--- src/rtl/spart_rx_baud_ctrl.sv ---
// SPART receive baud sequencer: synchronises rxd, detects start bits and issues ten
// mid-bit receive_baud strobes per frame, with a programmable divisor and sticky errors.
module spart_rx_baud_ctrl #(
  parameter logic [15:0] DEFAULT_DIV = 16'd434,
  parameter logic [15:0] MIN_DIV     = 16'd4
) (
  input  logic        clk,
  input  logic        rst_n,
  input  logic        rxd,
  input  logic        rx_en,
  input  logic        db_wr_lo,
  input  logic        db_wr_hi,
  input  logic [7:0]  db_wdata,
  input  logic        rda,
  input  logic        err_clr,
  output logic        receive_baud,
  output logic        busy,
  output logic        start_err,
  output logic        frame_err,
  output logic        overrun,
  output logic [15:0] divisor
);

  // state | meaning
  // IDLE  | line idle, waiting for rx_s low while rx_en is set
  // HALF  | counting half a bit to the middle of the start bit
  // BITS  | counting whole bits, strobing D0-D7 and the stop bit
  // GUARD | frame done, waiting for the line to return high
  typedef enum logic [1:0] {IDLE, HALF, BITS, GUARD} state_t;

  state_t      state, state_n;
  logic        rx_m, rx_s;
  logic [15:0] div_eff;
  logic [15:0] shadow, shadow_n;
  logic [15:0] cnt, cnt_n;
  logic [3:0]  pcnt, pcnt_n;
  logic        baud_n, start_set, frame_set, ovr_set;

  always_comb div_eff = (divisor < MIN_DIV) ? MIN_DIV : divisor;

  always_ff @(posedge clk or negedge rst_n) begin
    if (!rst_n) begin
      rx_m <= 1'b1;
      rx_s <= 1'b1;
    end else begin
      rx_m <= rxd;
      rx_s <= rx_m;
    end
  end

  always_ff @(posedge clk or negedge rst_n) begin
    if (!rst_n) begin
      divisor <= DEFAULT_DIV;
    end else begin
      if (db_wr_lo) divisor[7:0]  <= db_wdata;
      if (db_wr_hi) divisor[15:8] <= db_wdata;
    end
  end

  // The strobe is registered, so it is requested one count early (cnt==2) to be
  // high exactly in the cycle where cnt==1 and the line is sampled.
  always_comb begin
    state_n   = state;
    cnt_n     = cnt;
    pcnt_n    = pcnt;
    shadow_n  = shadow;
    baud_n    = 1'b0;
    start_set = 1'b0;
    frame_set = 1'b0;
    ovr_set   = 1'b0;
    case (state)
      IDLE: begin
        if (rx_en && !rx_s) begin
          shadow_n = div_eff;
          cnt_n    = {1'b0, div_eff[15:1]};
          pcnt_n   = 4'd0;
          state_n  = HALF;
        end
      end
      HALF: begin
        cnt_n = cnt - 16'd1;
        if (cnt == 16'd2) baud_n = 1'b1;
        if (cnt == 16'd1) begin
          start_set = rx_s;
          cnt_n     = shadow;
          pcnt_n    = 4'd1;
          state_n   = BITS;
        end
      end
      BITS: begin
        cnt_n = cnt - 16'd1;
        if (cnt == 16'd2) baud_n = 1'b1;
        if (cnt == 16'd1) begin
          pcnt_n = pcnt + 4'd1;
          if (pcnt == 4'd9) begin
            frame_set = !rx_s;
            ovr_set   = rda;
            state_n   = GUARD;
          end else begin
            cnt_n = shadow;
          end
        end
      end
      GUARD: begin
        if (rx_s) state_n = IDLE;
      end
      default: state_n = IDLE;
    endcase
  end

  always_ff @(posedge clk or negedge rst_n) begin
    if (!rst_n) begin
      state        <= IDLE;
      cnt          <= 16'd0;
      pcnt         <= 4'd0;
      shadow       <= DEFAULT_DIV;
      receive_baud <= 1'b0;
      busy         <= 1'b0;
    end else begin
      state        <= state_n;
      cnt          <= cnt_n;
      pcnt         <= pcnt_n;
      shadow       <= shadow_n;
      receive_baud <= baud_n;
      busy         <= (state_n != IDLE);
    end
  end

  // err_clr wins over a set arriving in the same cycle
  always_ff @(posedge clk or negedge rst_n) begin
    if (!rst_n) begin
      start_err <= 1'b0;
      frame_err <= 1'b0;
      overrun   <= 1'b0;
    end else if (err_clr) begin
      start_err <= 1'b0;
      frame_err <= 1'b0;
      overrun   <= 1'b0;
    end else begin
      start_err <= start_err | start_set;
      frame_err <= frame_err | frame_set;
      overrun   <= overrun | ovr_set;
    end
  end

endmodule

--- config.mk ---
export PLATFORM = ihp-sg13g2
export DESIGN_NAME = spart_rx_baud_ctrl
export DESIGN_NICKNAME = d
export VERILOG_FILES = /design/src/rtl/spart_rx_baud_ctrl.sv
export SDC_FILE = /design/constraint.sdc
export NUM_CORES = 1
export LEC_CHECK = 0
export BUFFER_PORTS_ARGS = -buffer_cell sg13g2_buf_1
export CELL_PAD_IN_SITES_DETAIL_PLACEMENT = 1
export CELL_PAD_IN_SITES_GLOBAL_PLACEMENT = 1
export CORE_MARGIN = 22
export CORE_UTILIZATION = 42
export CTS_BUF_LIST = sg13g2_buf_4 sg13g2_buf_8 sg13g2_buf_16
export DETAILED_ROUTE_END_ITERATION = 10
export GPL_TIMING_DRIVEN = 0
export HOLD_SLACK_MARGIN = 0.1
export PLACE_DENSITY = 0.75
export SYNTH_ARGS = -nofsm -noshare
export SYNTH_HDL_FRONTEND = slang
export SYNTH_SLANG_ARGS = --single-unit
export TNS_END_PERCENT = 1
--- constraint.sdc ---
create_clock -name clk -period 1.1 [get_ports clk]
set_input_delay 0.165 -clock clk [delete_from_list [all_inputs] [get_ports clk]]
set_output_delay 0.165 -clock clk [all_outputs]
set_load 0.01 [all_outputs]
==> flow_summary_export.csv, run 1 <==
group,metric,value,unit
timing,worst_pin_slew,0.3338,ns
yosys,ys_seq_area_share,53.88,%
clock_network,cts_tree,"done",
floorplanning,chipHeight,158.9,um
critical_path,cp-start-kind,"register",
grt,grt_pass1_vias,2943,
yosys,synth_commonest_cells,"dfrbpq_1, nor2_1, nand2_1",
yosys,synth_top_cell_by_area,"dfrbpq_1",
route,viasPerCell,6.577,
grt,grt_usage,7.461,%
clock_network,cts_made_buffers,17,
timing,period_share,118.0,%
yosys,synth_top_area_share,53.88,%
critical_path,timing.critical_path.fanout_max,8,
yosys,syn_area,5547,sq um
cells_and_area,diodes,0,
worst_hold_path,hold_path_class,"in -> reg",
timing,rsz0062_at_grt,"yes",
clock_network,clockRootBuffer,"buf_4",
timing,layout_min_cycle_time,1.298,ns
route,drt_wl_total,14390,um
route,dr_total_vias,2874,
timing,report.final.slew_viol_count,0,
yosys,netlist_instances,316,
grt,grt_pass1_wl,21000,um
critical_path,cp_data_required_time,1.44,ns
power_and_ir_drop,power.density,835.7,nW/um^2
floorplanning,dieArea,25260,sq um
timing,hold_violations,0,
yosys,ys.flop_type,"dfrbpq_1",
power_and_ir_drop,leakagePower,357.1,nW
cells_and_area,nets,452,
floorplanning,row_count,30,
placement,io_buffers,35,
timing,finalClockSkew,0.01320,ns
timing,max_freq,0.7701,GHz
floorplanning,ios,37,
yosys,ys_warn_count,1,
timing,slew_headroom,86.69,%
cells_and_area,final_layout_size_suffix_gt1_share,20.14,%
floorplanning,core,13010,sq um
grt,grtUsagemetal2,20.19,%
yosys,avgSynthCellArea,17.55,sq um
clock_network,cts_sinks,61,
yosys,synth_nets,332,
clock_network,cts_buffer_depth,2,
timing,setup_tns,-3.063,ns
placement,dp.final_hpwl,9464,um
job,drv_cap,0,
clock_network,path_clk_slew,0.03,ns
grt,metal4_usage,0,%
route,drc,0,
critical_path,setup.worst_path.class,"reg -> reg",
floorplanning,start_util,42.64,%
critical_path,crit_arrival,1.64,ns
route,wl_per_cell,32.93,um
yosys,synth_most_common_cell,"dfrbpq_1",
route,first_iter_violations,205,
yosys,synthTopCellsByArea,"dfrbpq_1, mux2_1, nor2_1, o21ai_1, nand2_1",
timing,drv_fanout,1,
yosys,yosys_register_bits,61,
clock_network,h-tree-depth,4,
cells_and_area,fillCellCount,819,
route,ant_nets,0,
yosys,synth_cell_types,30,
clock_network,clk_latency,0.46,ns
floorplanning,nWellTaps,0,
cells_and_area,syn2layout_area_growth,36.02,%
route,first_pass_iters,4,
timing,setup_slack,-0.1985,ns
cells_and_area,final-seq-area,3021,sq um
critical_path,crit_path_end_kind,"register",
run_status,violations,"max-fanout violations, negative setup slack",
grt,grt_max_degree,17,
power_and_ir_drop,vdd_drop_max,10.78,mV
floorplanning,die_w,158.9,um
run_status,status,"finished with violations",
grt,grt_antenna_before_repair,0,
cells_and_area,multi_input_area,2366,sq um
placement,gp_congestion,0.5203,
grt,metal3_usage,10.82,%
grt,busiest_layer,"Metal2",
grt,grt.overflow.total,0,
placement,dp_slack,-0.4745,ns
timing,setup_violations,25,
-- flip-flops by register name (all words and copies together), names as in the netlist --
name and count:
rx_s 1, frame_err 1, divisor 16, receive_baud 1
start_err 1, shadow 16, pcnt 4, busy 1
rx_m 1, cnt 16, overrun 1, state 2
-- metrics by stage --
step	power [mW]	cell area, sq um	utilization [%]	std cells	hold slack [ns]
after detailed placement	3.218	5982	45.98	376	0.2020
after floorplan	3.092	5547	-	316	0.1836
after global routing	6.481	7544	57.99	437	0.1546
after global placement	3.207	5801	44.59	351	0.1851
after CTS	6.322	7361	56.58	430	0.1560
final	6.305	7544	57.99	437	0.1666
-- repair_timing --
item                                    in CTS  in global routing
endpoints found under the setup margin      45                 51
resized for setup                           51                 30
pin swaps                                   16                 15
setup buffers                               18                  7
hold buffers                                16                  0
endpoints found under the hold margin       24                  0
-- cell families (layout without fill, tap and decap cells) --
family / after synthesis / after routing / share of synthesized area, %
AND/OR/NAND/NOR: 123 / 123 / 20.54
flip-flops: 61 / 61 / 53.88
buffers and inverters: 40 / 161 / 5.267
multiplexers: 19 / 19 / 6.216
XOR/XNOR: 6 / 6 / 1.570
AO/OA/AOI/OAI: 67 / 67 / 12.52
-- worst paths after layout --
check / startpoint / endpoint / slack (ns) / cells past startpoint
max in group asynchronous: rst_n / divisor[4] / 0.07 / 5
setup reg to reg: cnt[0] / pcnt[2] / -0.20 / 7
min in group asynchronous: rst_n / shadow[10] / 0.44 / 3
setup / recovery: cnt[0] / pcnt[2] / -0.20 / 7
hold / removal: rxd / rx_m / 0.17 / 3
hold reg to reg: rx_m / rx_s / 0.21 / 0
-- placed cells by master (no fill, tap or decap), types with 5 or more instances in the layout --
| cell | netlist | layout |
|---|---|---|
| nor2_2 | 0 | 5 |
| buf_16 | 0 | 16 |
| inv_1 | 14 | 16 |
| o21ai_1 | 23 | 23 |
| buf_1 | 22 | 80 |
| buf_4 | 1 | 11 |
| a22oi_1 | 7 | 7 |
| dfrbpq_2 | 0 | 18 |
| a221oi_1 | 11 | 11 |
| dlygate4sd3_1 | 0 | 16 |
| nand3_1 | 8 | 8 |
| xnor2_1 | 5 | 5 |
| dfrbpq_1 | 61 | 43 |
| nand2_1 | 28 | 27 |
| nor3_2 | 2 | 5 |
| a21oi_1 | 22 | 22 |
| nor4_2 | 3 | 7 |
| nor3_1 | 8 | 5 |
| and2_1 | 6 | 6 |
| buf_8 | 1 | 10 |
| buf_2 | 2 | 11 |
| mux2_1 | 19 | 19 |
| nor2_1 | 31 | 26 |
-- layout make-up --
cell class | count | area share [%]
Multi-Input combinational cell | 215 | 31.36
Buffer | 26 | 3.247
Sequential cell | 61 | 40.04
Clock buffer | 17 | 9.812
Timing Repair Buffer | 101 | 14.29
Clock inverter | 3 | 0.2165
Inverter | 14 | 1.034
-- metal layers --
layer	vias to the layer above	routed length, um	share of wire [%]
Metal3	71	5889	41
Metal4	3	410	2.8
Metal2	1394	8068	56
Metal5	-	23	0.16
Metal1	1406	-	-
-- worst max-delay path: stages (launching register included) --
cell and delay, ns:
dfrbpq_1 0.19, buf_8 0.07, buf_1 0.16, nand2_2 0.14, buf_1 0.13, or4_1 0.21
a221oi_1 0.17, a21o_1 0.11
-- power breakdown --
group | switching (mW) | internal [mW] | total [mW]
Combinational | 0.113 | 0.111 | 0.224
Clock | 0.826 | 2.23 | 3.06
Sequential | 0.0537 | 2.97 | 3.02
Power figures use the tool's default switching activity.
==> run 2, diff against run 1 <==
--- a/config.mk
+++ b/config.mk
@@ -8,9 +8,9 @@
 export BUFFER_PORTS_ARGS = -buffer_cell sg13g2_buf_1
 export CELL_PAD_IN_SITES_DETAIL_PLACEMENT = 1
 export CELL_PAD_IN_SITES_GLOBAL_PLACEMENT = 1
-export CORE_MARGIN = 22
 export CORE_UTILIZATION = 42
 export CTS_BUF_LIST = sg13g2_buf_4 sg13g2_buf_8 sg13g2_buf_16
+export CTS_CLUSTER_SIZE = 5
 export DETAILED_ROUTE_END_ITERATION = 10
 export GPL_TIMING_DRIVEN = 0
 export HOLD_SLACK_MARGIN = 0.1
==> run 2 against run 1 <==
The flow still finishes with violations (max-fanout violations, negative setup slack). Clock skew shrank 0.0035 ns. Worst setup slack gained 0.048 ns. Utilization grew 1.5 points. Total power grew 0.36%. Combinational power grew 4%. Hold slack lost 0.051 ns. Wire length grew 6.4%. Sequential cell count is the same.
==> flow_summary_export.csv, run 2 (synthesis gave the netlist of run 1 again) <==
group,metric,value,unit
critical_path,critPathTopFamily,"simple AND/OR/NAND/NOR gates",
power_and_ir_drop,p_clk_share,48.4,%
route,wl_per_cell,34.10,um
clock_network,cts_made_buffers,17,
cells_and_area,reg_top3,"cnt (16), divisor (16), shadow (16)",
placement,gp_congestion,0.5059,
route,first_pass_iters,4,
run_status,violations,"max-fanout violations, negative setup slack",
grt,grt_pass1_wl,22160,um
floorplanning,chipHeight,149.9,um
cells_and_area,utilization,59.52,%
floorplanning,dieArea,22480,sq um
cells_and_area,final_common_cell,"buf_1",
critical_path,setup.worst_path.class,"reg -> reg",
grt,grt_pass1_vias,3049,
timing,hold_violations,0,
route,ant_nets,0,
cells_and_area,syn2layout_area_growth,39.03,%
cells_and_area,multi_input_area,2417,sq um
floorplanning,die_w,149.9,um
power_and_ir_drop,seq_power_share,47.9,%
power_and_ir_drop,combPwrFrac,3.7,%
route,first_iter_violations,226,
placement,io_buffers,35,
power_and_ir_drop,vdd_drop_max,9.259,mV
route,viasPerCell,6.784,
power_and_ir_drop,p_sw,1.003,mW
timing,drv_fanout,1,
job,drv_cap,0,
floorplanning,row_count,30,
critical_path,cpMostUsedCell,"buf_2",
timing,max_freq,0.7994,GHz
route,drt_wl_total,15310,um
critical_path,critical_path_buf_inv_count,2,
cells_and_area,final-seq-area,3035,sq um
critical_path,crit_path_end_kind,"register",
run_status,status,"finished with violations",
timing,report.final.slew_viol_count,0,
power_and_ir_drop,p_int,5.324,mW
cells_and_area,diodes,0,
clock_network,path_clk_slew,0.04,ns
critical_path,crit_slowest_cell,"dfrbpq_2",
timing,worst_pin_slew,0.3286,ns
floorplanning,core,12950,sq um
timing,layout_min_cycle_time,1.251,ns
critical_path,worstPathCellList,"nor4_2, buf_2, nand4_1, buf_2, nor3_2, a21oi_1, nand3b_1",
route,drc,0,
power_and_ir_drop,p_total,6.327,mW
timing,finalClockSkew,0.009667,ns
placement,dp.final_hpwl,9035,um
timing,rsz0062_at_grt,"yes",
clock_network,h-tree-depth,4,
clock_network,cts_sinks,61,
clock_network,cts_tree,"done",
cells_and_area,final_layout_size_suffix_gt1_share,25.84,%
cells_and_area,final_cell_mix,"buf_1, dfrbpq_1, dfrbpq_2",
critical_path,max_stage_delay,0.20,ns
power_and_ir_drop,leakagePower,339.3,nW
timing,period_share,113.7,%
worst_hold_path,hold_path_class,"in -> async",
cells_and_area,nets,464,
power_and_ir_drop,netSwitchingFraction,15.85,%
critical_path,cp_data_required_time,1.43,ns
grt,grt_max_degree,17,
timing,setup_slack,-0.1509,ns
critical_path,timing.critical_path.fanout_max,4,
clock_network,cts_buffer_depth,2,
clock_network,clockRootBuffer,"buf_4",
floorplanning,start_util,42.82,%
power_and_ir_drop,power.density,820.5,nW/um^2
floorplanning,nWellTaps,0,
clock_network,clk_latency,0.46,ns
floorplanning,ios,37,
timing,slew_headroom,86.90,%
critical_path,crit_arrival,1.59,ns
grt,grt_antenna_before_repair,0,
cells_and_area,fillCellCount,828,
grt,grt_usage,9.036,%
critical_path,cp-start-kind,"register",
timing,setup_violations,33,
timing,hold_slack,0.1153,ns
route,dr_total_vias,3046,
grt,grt.overflow.total,0,
-- run 2: cell count changes in the layout (fill, tap and decap cells not counted), sizes merged --
cell,delta
buf,+11
dlygate4sd3,+1
-- run 2: power groups by stage --
stage / logic, mW / clock network, mW / registers (mW)
finish: 0.234 / 3.06 / 3.03
detailed placement: 0.177 / 0 / 3.04
floorplan: 0.0795 / 0 / 3.01
global route: 0.258 / 3.21 / 3.04
CTS: 0.220 / 3.08 / 3.01
global placement: 0.161 / 0 / 3.04
-- run 2: layout make-up --
cell class	count	share of cell area, %
Clock buffer	17	9.600
Timing Repair Buffer	116	15.51
Inverter	14	1.035
Multi-Input combinational cell	215	31.34
Clock inverter	3	0.2118
Buffer	23	2.941
Sequential cell	61	39.36
-- run 2: through the flow --
stage / TNS (ns) / std cells / instance area (sq um) / setup slack (ns)
floorplan: -0.6542 / 316 / 5547 / -0.09465
global placement: -57.37 / 351 / 5801 / -0.7927
detailed placement: -15.50 / 376 / 5982 / -0.5224
CTS: -1.339 / 437 / 7477 / -0.08636
global route: -5.778 / 449 / 7711 / -0.2596
finish: -2.922 / 449 / 7711 / -0.1509
-- run 2: path summary, 6_finish.rpt --
kind | start | slack [ns] | cells after the start | end
min in group clk | rxd | 0.18 | 3 | rx_m
worst max register to register | cnt[4] | -0.15 | 7 | cnt[15]
worst min register to register | rx_m | 0.20 | 0 | rx_s
max in group asynchronous | rst_n | 0.25 | 5 | shadow[2]
worst max-delay path | cnt[4] | -0.15 | 7 | cnt[15]
worst min-delay path | rst_n | 0.12 | 2 | shadow[15]
-- run 2: metal layers --
layer	global-route usage [%]	wire, um	vias to the layer above
Metal1	-	-	1432
Metal2	23.83	8389	1503
Metal3	13.36	6139	109
Metal4	0.1442	750	2
Metal5	0	30	-
-- run 2: what timing repair did --
item / in CTS / in global routing
hold endpoints to repair: 24 / 0
pin swaps: 16 / 20
setup endpoints to repair: 43 / 52
setup buffers: 26 / 13
hold buffers: 17 / 0
gates resized for setup: 64 / 42
==> run 3, diff against run 2 <==
--- a/config.mk
+++ b/config.mk
@@ -8,13 +8,13 @@
 export BUFFER_PORTS_ARGS = -buffer_cell sg13g2_buf_1
 export CELL_PAD_IN_SITES_DETAIL_PLACEMENT = 1
 export CELL_PAD_IN_SITES_GLOBAL_PLACEMENT = 1
-export CORE_UTILIZATION = 42
+export CORE_UTILIZATION = 47
 export CTS_BUF_LIST = sg13g2_buf_4 sg13g2_buf_8 sg13g2_buf_16
 export CTS_CLUSTER_SIZE = 5
 export DETAILED_ROUTE_END_ITERATION = 10
 export GPL_TIMING_DRIVEN = 0
 export HOLD_SLACK_MARGIN = 0.1
-export PLACE_DENSITY = 0.75
+export PLACE_DENSITY = 0.79
 export SYNTH_ARGS = -nofsm -noshare
 export SYNTH_HDL_FRONTEND = slang
 export SYNTH_SLANG_ARGS = --single-unit
==> constraint.sdc (replaced) <==
create_clock -name clk -period 1.25 [get_ports clk]
set_input_delay 0.1875 -clock clk [delete_from_list [all_inputs] [get_ports clk]]
set_output_delay 0.1875 -clock clk [all_outputs]
set_load 0.01 [all_outputs]
==> run 3 against run 2 <==
The flow still finishes with violations (max-fanout violations, negative setup slack). Critical path depth is the same. First-iteration DRC count grew 19%. Via count shrank 1.1%. Register-to-register slack gained 0.098 ns. Die area shrank 8.2%. Worst setup slack gained 0.098 ns. Final cell count shrank 2.9%.
==> flow_summary_export.csv, run 3 (synthesis gave the netlist of run 1 again) <==
group,metric,value,unit
critical_path,crit_slowest_cell,"nor4_2",
route,first_iter_violations,270,
placement,dp.final_hpwl,9155,um
critical_path,cpMostUsedCell,"buf_4",
worst_hold_path,hold_path_class,"in -> async",
floorplanning,nWellTaps,0,
critical_path,cp_data_required_time,1.57,ns
critical_path,cp-start-kind,"register",
placement,gp_congestion,0.5015,
cells_and_area,diodes,0,
power_and_ir_drop,vdd_drop_max,6.881,mV
timing,setup_slack,-0.05243,ns
clock_network,path_clk_slew,0.04,ns
clock_network,cts_sinks,61,
route,ant_nets,0,
critical_path,critical_path_buf_inv_count,2,
placement,dpl.cell_count,376,
critical_path,worst_r2r_path_depth,7,
timing,max_freq,0.7678,GHz
timing,hold_slack,0.1089,ns
timing,rsz0062_at_grt,"yes",
run_status,status,"finished with violations",
timing,period_share,104.2,%
floorplanning,core,11430,sq um
timing,finalClockSkew,0.007659,ns
route,viasPerCell,6.913,
grt,grt_max_degree,17,
timing,layout_min_cycle_time,1.302,ns
route,wl_metal3,5898,um
clock_network,h-tree-depth,4,
route,wl_per_cell,34.45,um
cells_and_area,syn2layout_area_growth,34.28,%
critical_path,critPathTopFamily,"simple AND/OR/NAND/NOR gates",
cells_and_area,fillCellCount,694,
route,metal4_length,1084,um
critical_path,setup.worst_path.class,"reg -> reg",
placement,dp_slack,-0.3635,ns
route,first_pass_iters,4,
floorplanning,dieArea,20630,sq um
critical_path,r2r_slack,-0.05,ns
cells_and_area,multi_input_area,2359,sq um
clock_network,clockRootBuffer,"buf_4",
floorplanning,chipHeight,143.6,um
timing,hold_violations,0,
placement,io_buffers,35,
grt,grt_antenna_before_repair,0,
route,metal2_length,8037,um
floorplanning,die_w,143.6,um
cells_and_area,nets,451,
route,drc,0,
grt,grt.overflow.total,0,
critical_path,r2r_end,"cnt[1]",
clock_network,cts_made_buffers,17,
run_status,violations,"max-fanout violations, negative setup slack",
cells_and_area,final_layout_size_suffix_gt1_share,16.74,%
route,dr_total_vias,3014,
job,drv_cap,0,
grt,grt_pass1_vias,3080,
floorplanning,row_count,28,
cells_and_area,reg_top3,"cnt (16), divisor (16), shadow (16)",
clock_network,cts_buffer_depth,2,
timing,setup_violations,10,
clock_network,cts_tree,"done",
clock_network,clk_latency,0.46,ns
power_and_ir_drop,leakagePower,261.8,nW
timing,slew_headroom,86.86,%
grt,grt_pass1_wl,22720,um
cells_and_area,final_common_cell,"buf_1",
cells_and_area,final_cells,436,
power_and_ir_drop,power.density,746.2,nW/um^2
critical_path,crit_path_end_kind,"register",
cells_and_area,final-seq-area,3005,sq um
timing,report.final.slew_viol_count,0,
critical_path,crit_arrival,1.62,ns
route,top_layer,"Metal4",
route,drt_wl_total,15020,um
critical_path,r2r_start,"cnt[7]",
critical_path,worstPathCellList,"nor4_2, nand3_1, buf_4, nor2_1, nand4_1, buf_4, o21ai_1",
timing,worst_pin_slew,0.3294,ns
floorplanning,ios,37,
cells_and_area,final_cell_mix,"buf_1, dfrbpq_1, nand2_1, nor2_1, o21ai_1",
timing,drv_fanout,1,
floorplanning,start_util,48.52,%
critical_path,timing.critical_path.fanout_max,4,
critical_path,max_stage_delay,0.20,ns
grt,grt_usage,10.26,%
-- run 3: area by class of cell --
type,count,area share (%)
timing repair buffer,100,13.64
clock inverter,3,0.2192
sequential,61,40.34
clock buffer,17,9.939
buffer,26,3.143
multi-input combinational,215,31.67
inverter,14,1.048
-- run 3: layer usage --
| layer | GRT usage (%) | up-vias |
|---|---|---|
| Metal1 | - | 1404 |
| Metal5 | 0 | - |
| Metal2 | 27.51 | 1475 |
| Metal4 | 0.8595 | 0 |
| Metal3 | 14.32 | 135 |
-- run 3: what timing repair did --
| item | in CTS | in global routing |
|---|---|---|
| hold buffers | 15 | 0 |
| resized for setup | 37 | 24 |
| setup buffers | 13 | 12 |
| endpoints found under the hold margin | 22 | 0 |
| setup endpoints to repair | 42 | 36 |
| pin swaps | 7 | 17 |
-- run 3: stage by stage --
step | instance area [sq um] | power, mW | TNS, ns | util (%)
global route | 7448 | 5.692 | -1.585 | 65.16
floorplan | 5547 | 2.721 | 0 | -
detailed placement | 5982 | 2.829 | -7.748 | 52.33
global placement | 5801 | 2.818 | -43.18 | 50.75
finish | 7448 | 5.558 | -0.2868 | 65.16
CTS | 7247 | 5.549 | -0.04705 | 63.40
-- run 3: worst max-delay path by stage --
stage / from / end / cells after the start
2_1_floorplan: cnt[1] / cnt[6] / 5
6_report: cnt[7] / cnt[1] / 7
4_1_cts: cnt[6] / cnt[7] / 7
3_5_place_dp: cnt[0] / cnt[14] / 7
5_1_grt: cnt[0] / cnt[15] / 9
3_3_place_gp: rst_n / cnt[14] / 1
-- run 3: where the power goes --
part / total, mW / switching [mW] / internal (mW)
Clock: 2.71 / 0.746 / 1.96
Sequential: 2.65 / 0.0505 / 2.60
Combinational: 0.197 / 0.101 / 0.0961
Total: 5.56 / 0.898 / 4.66
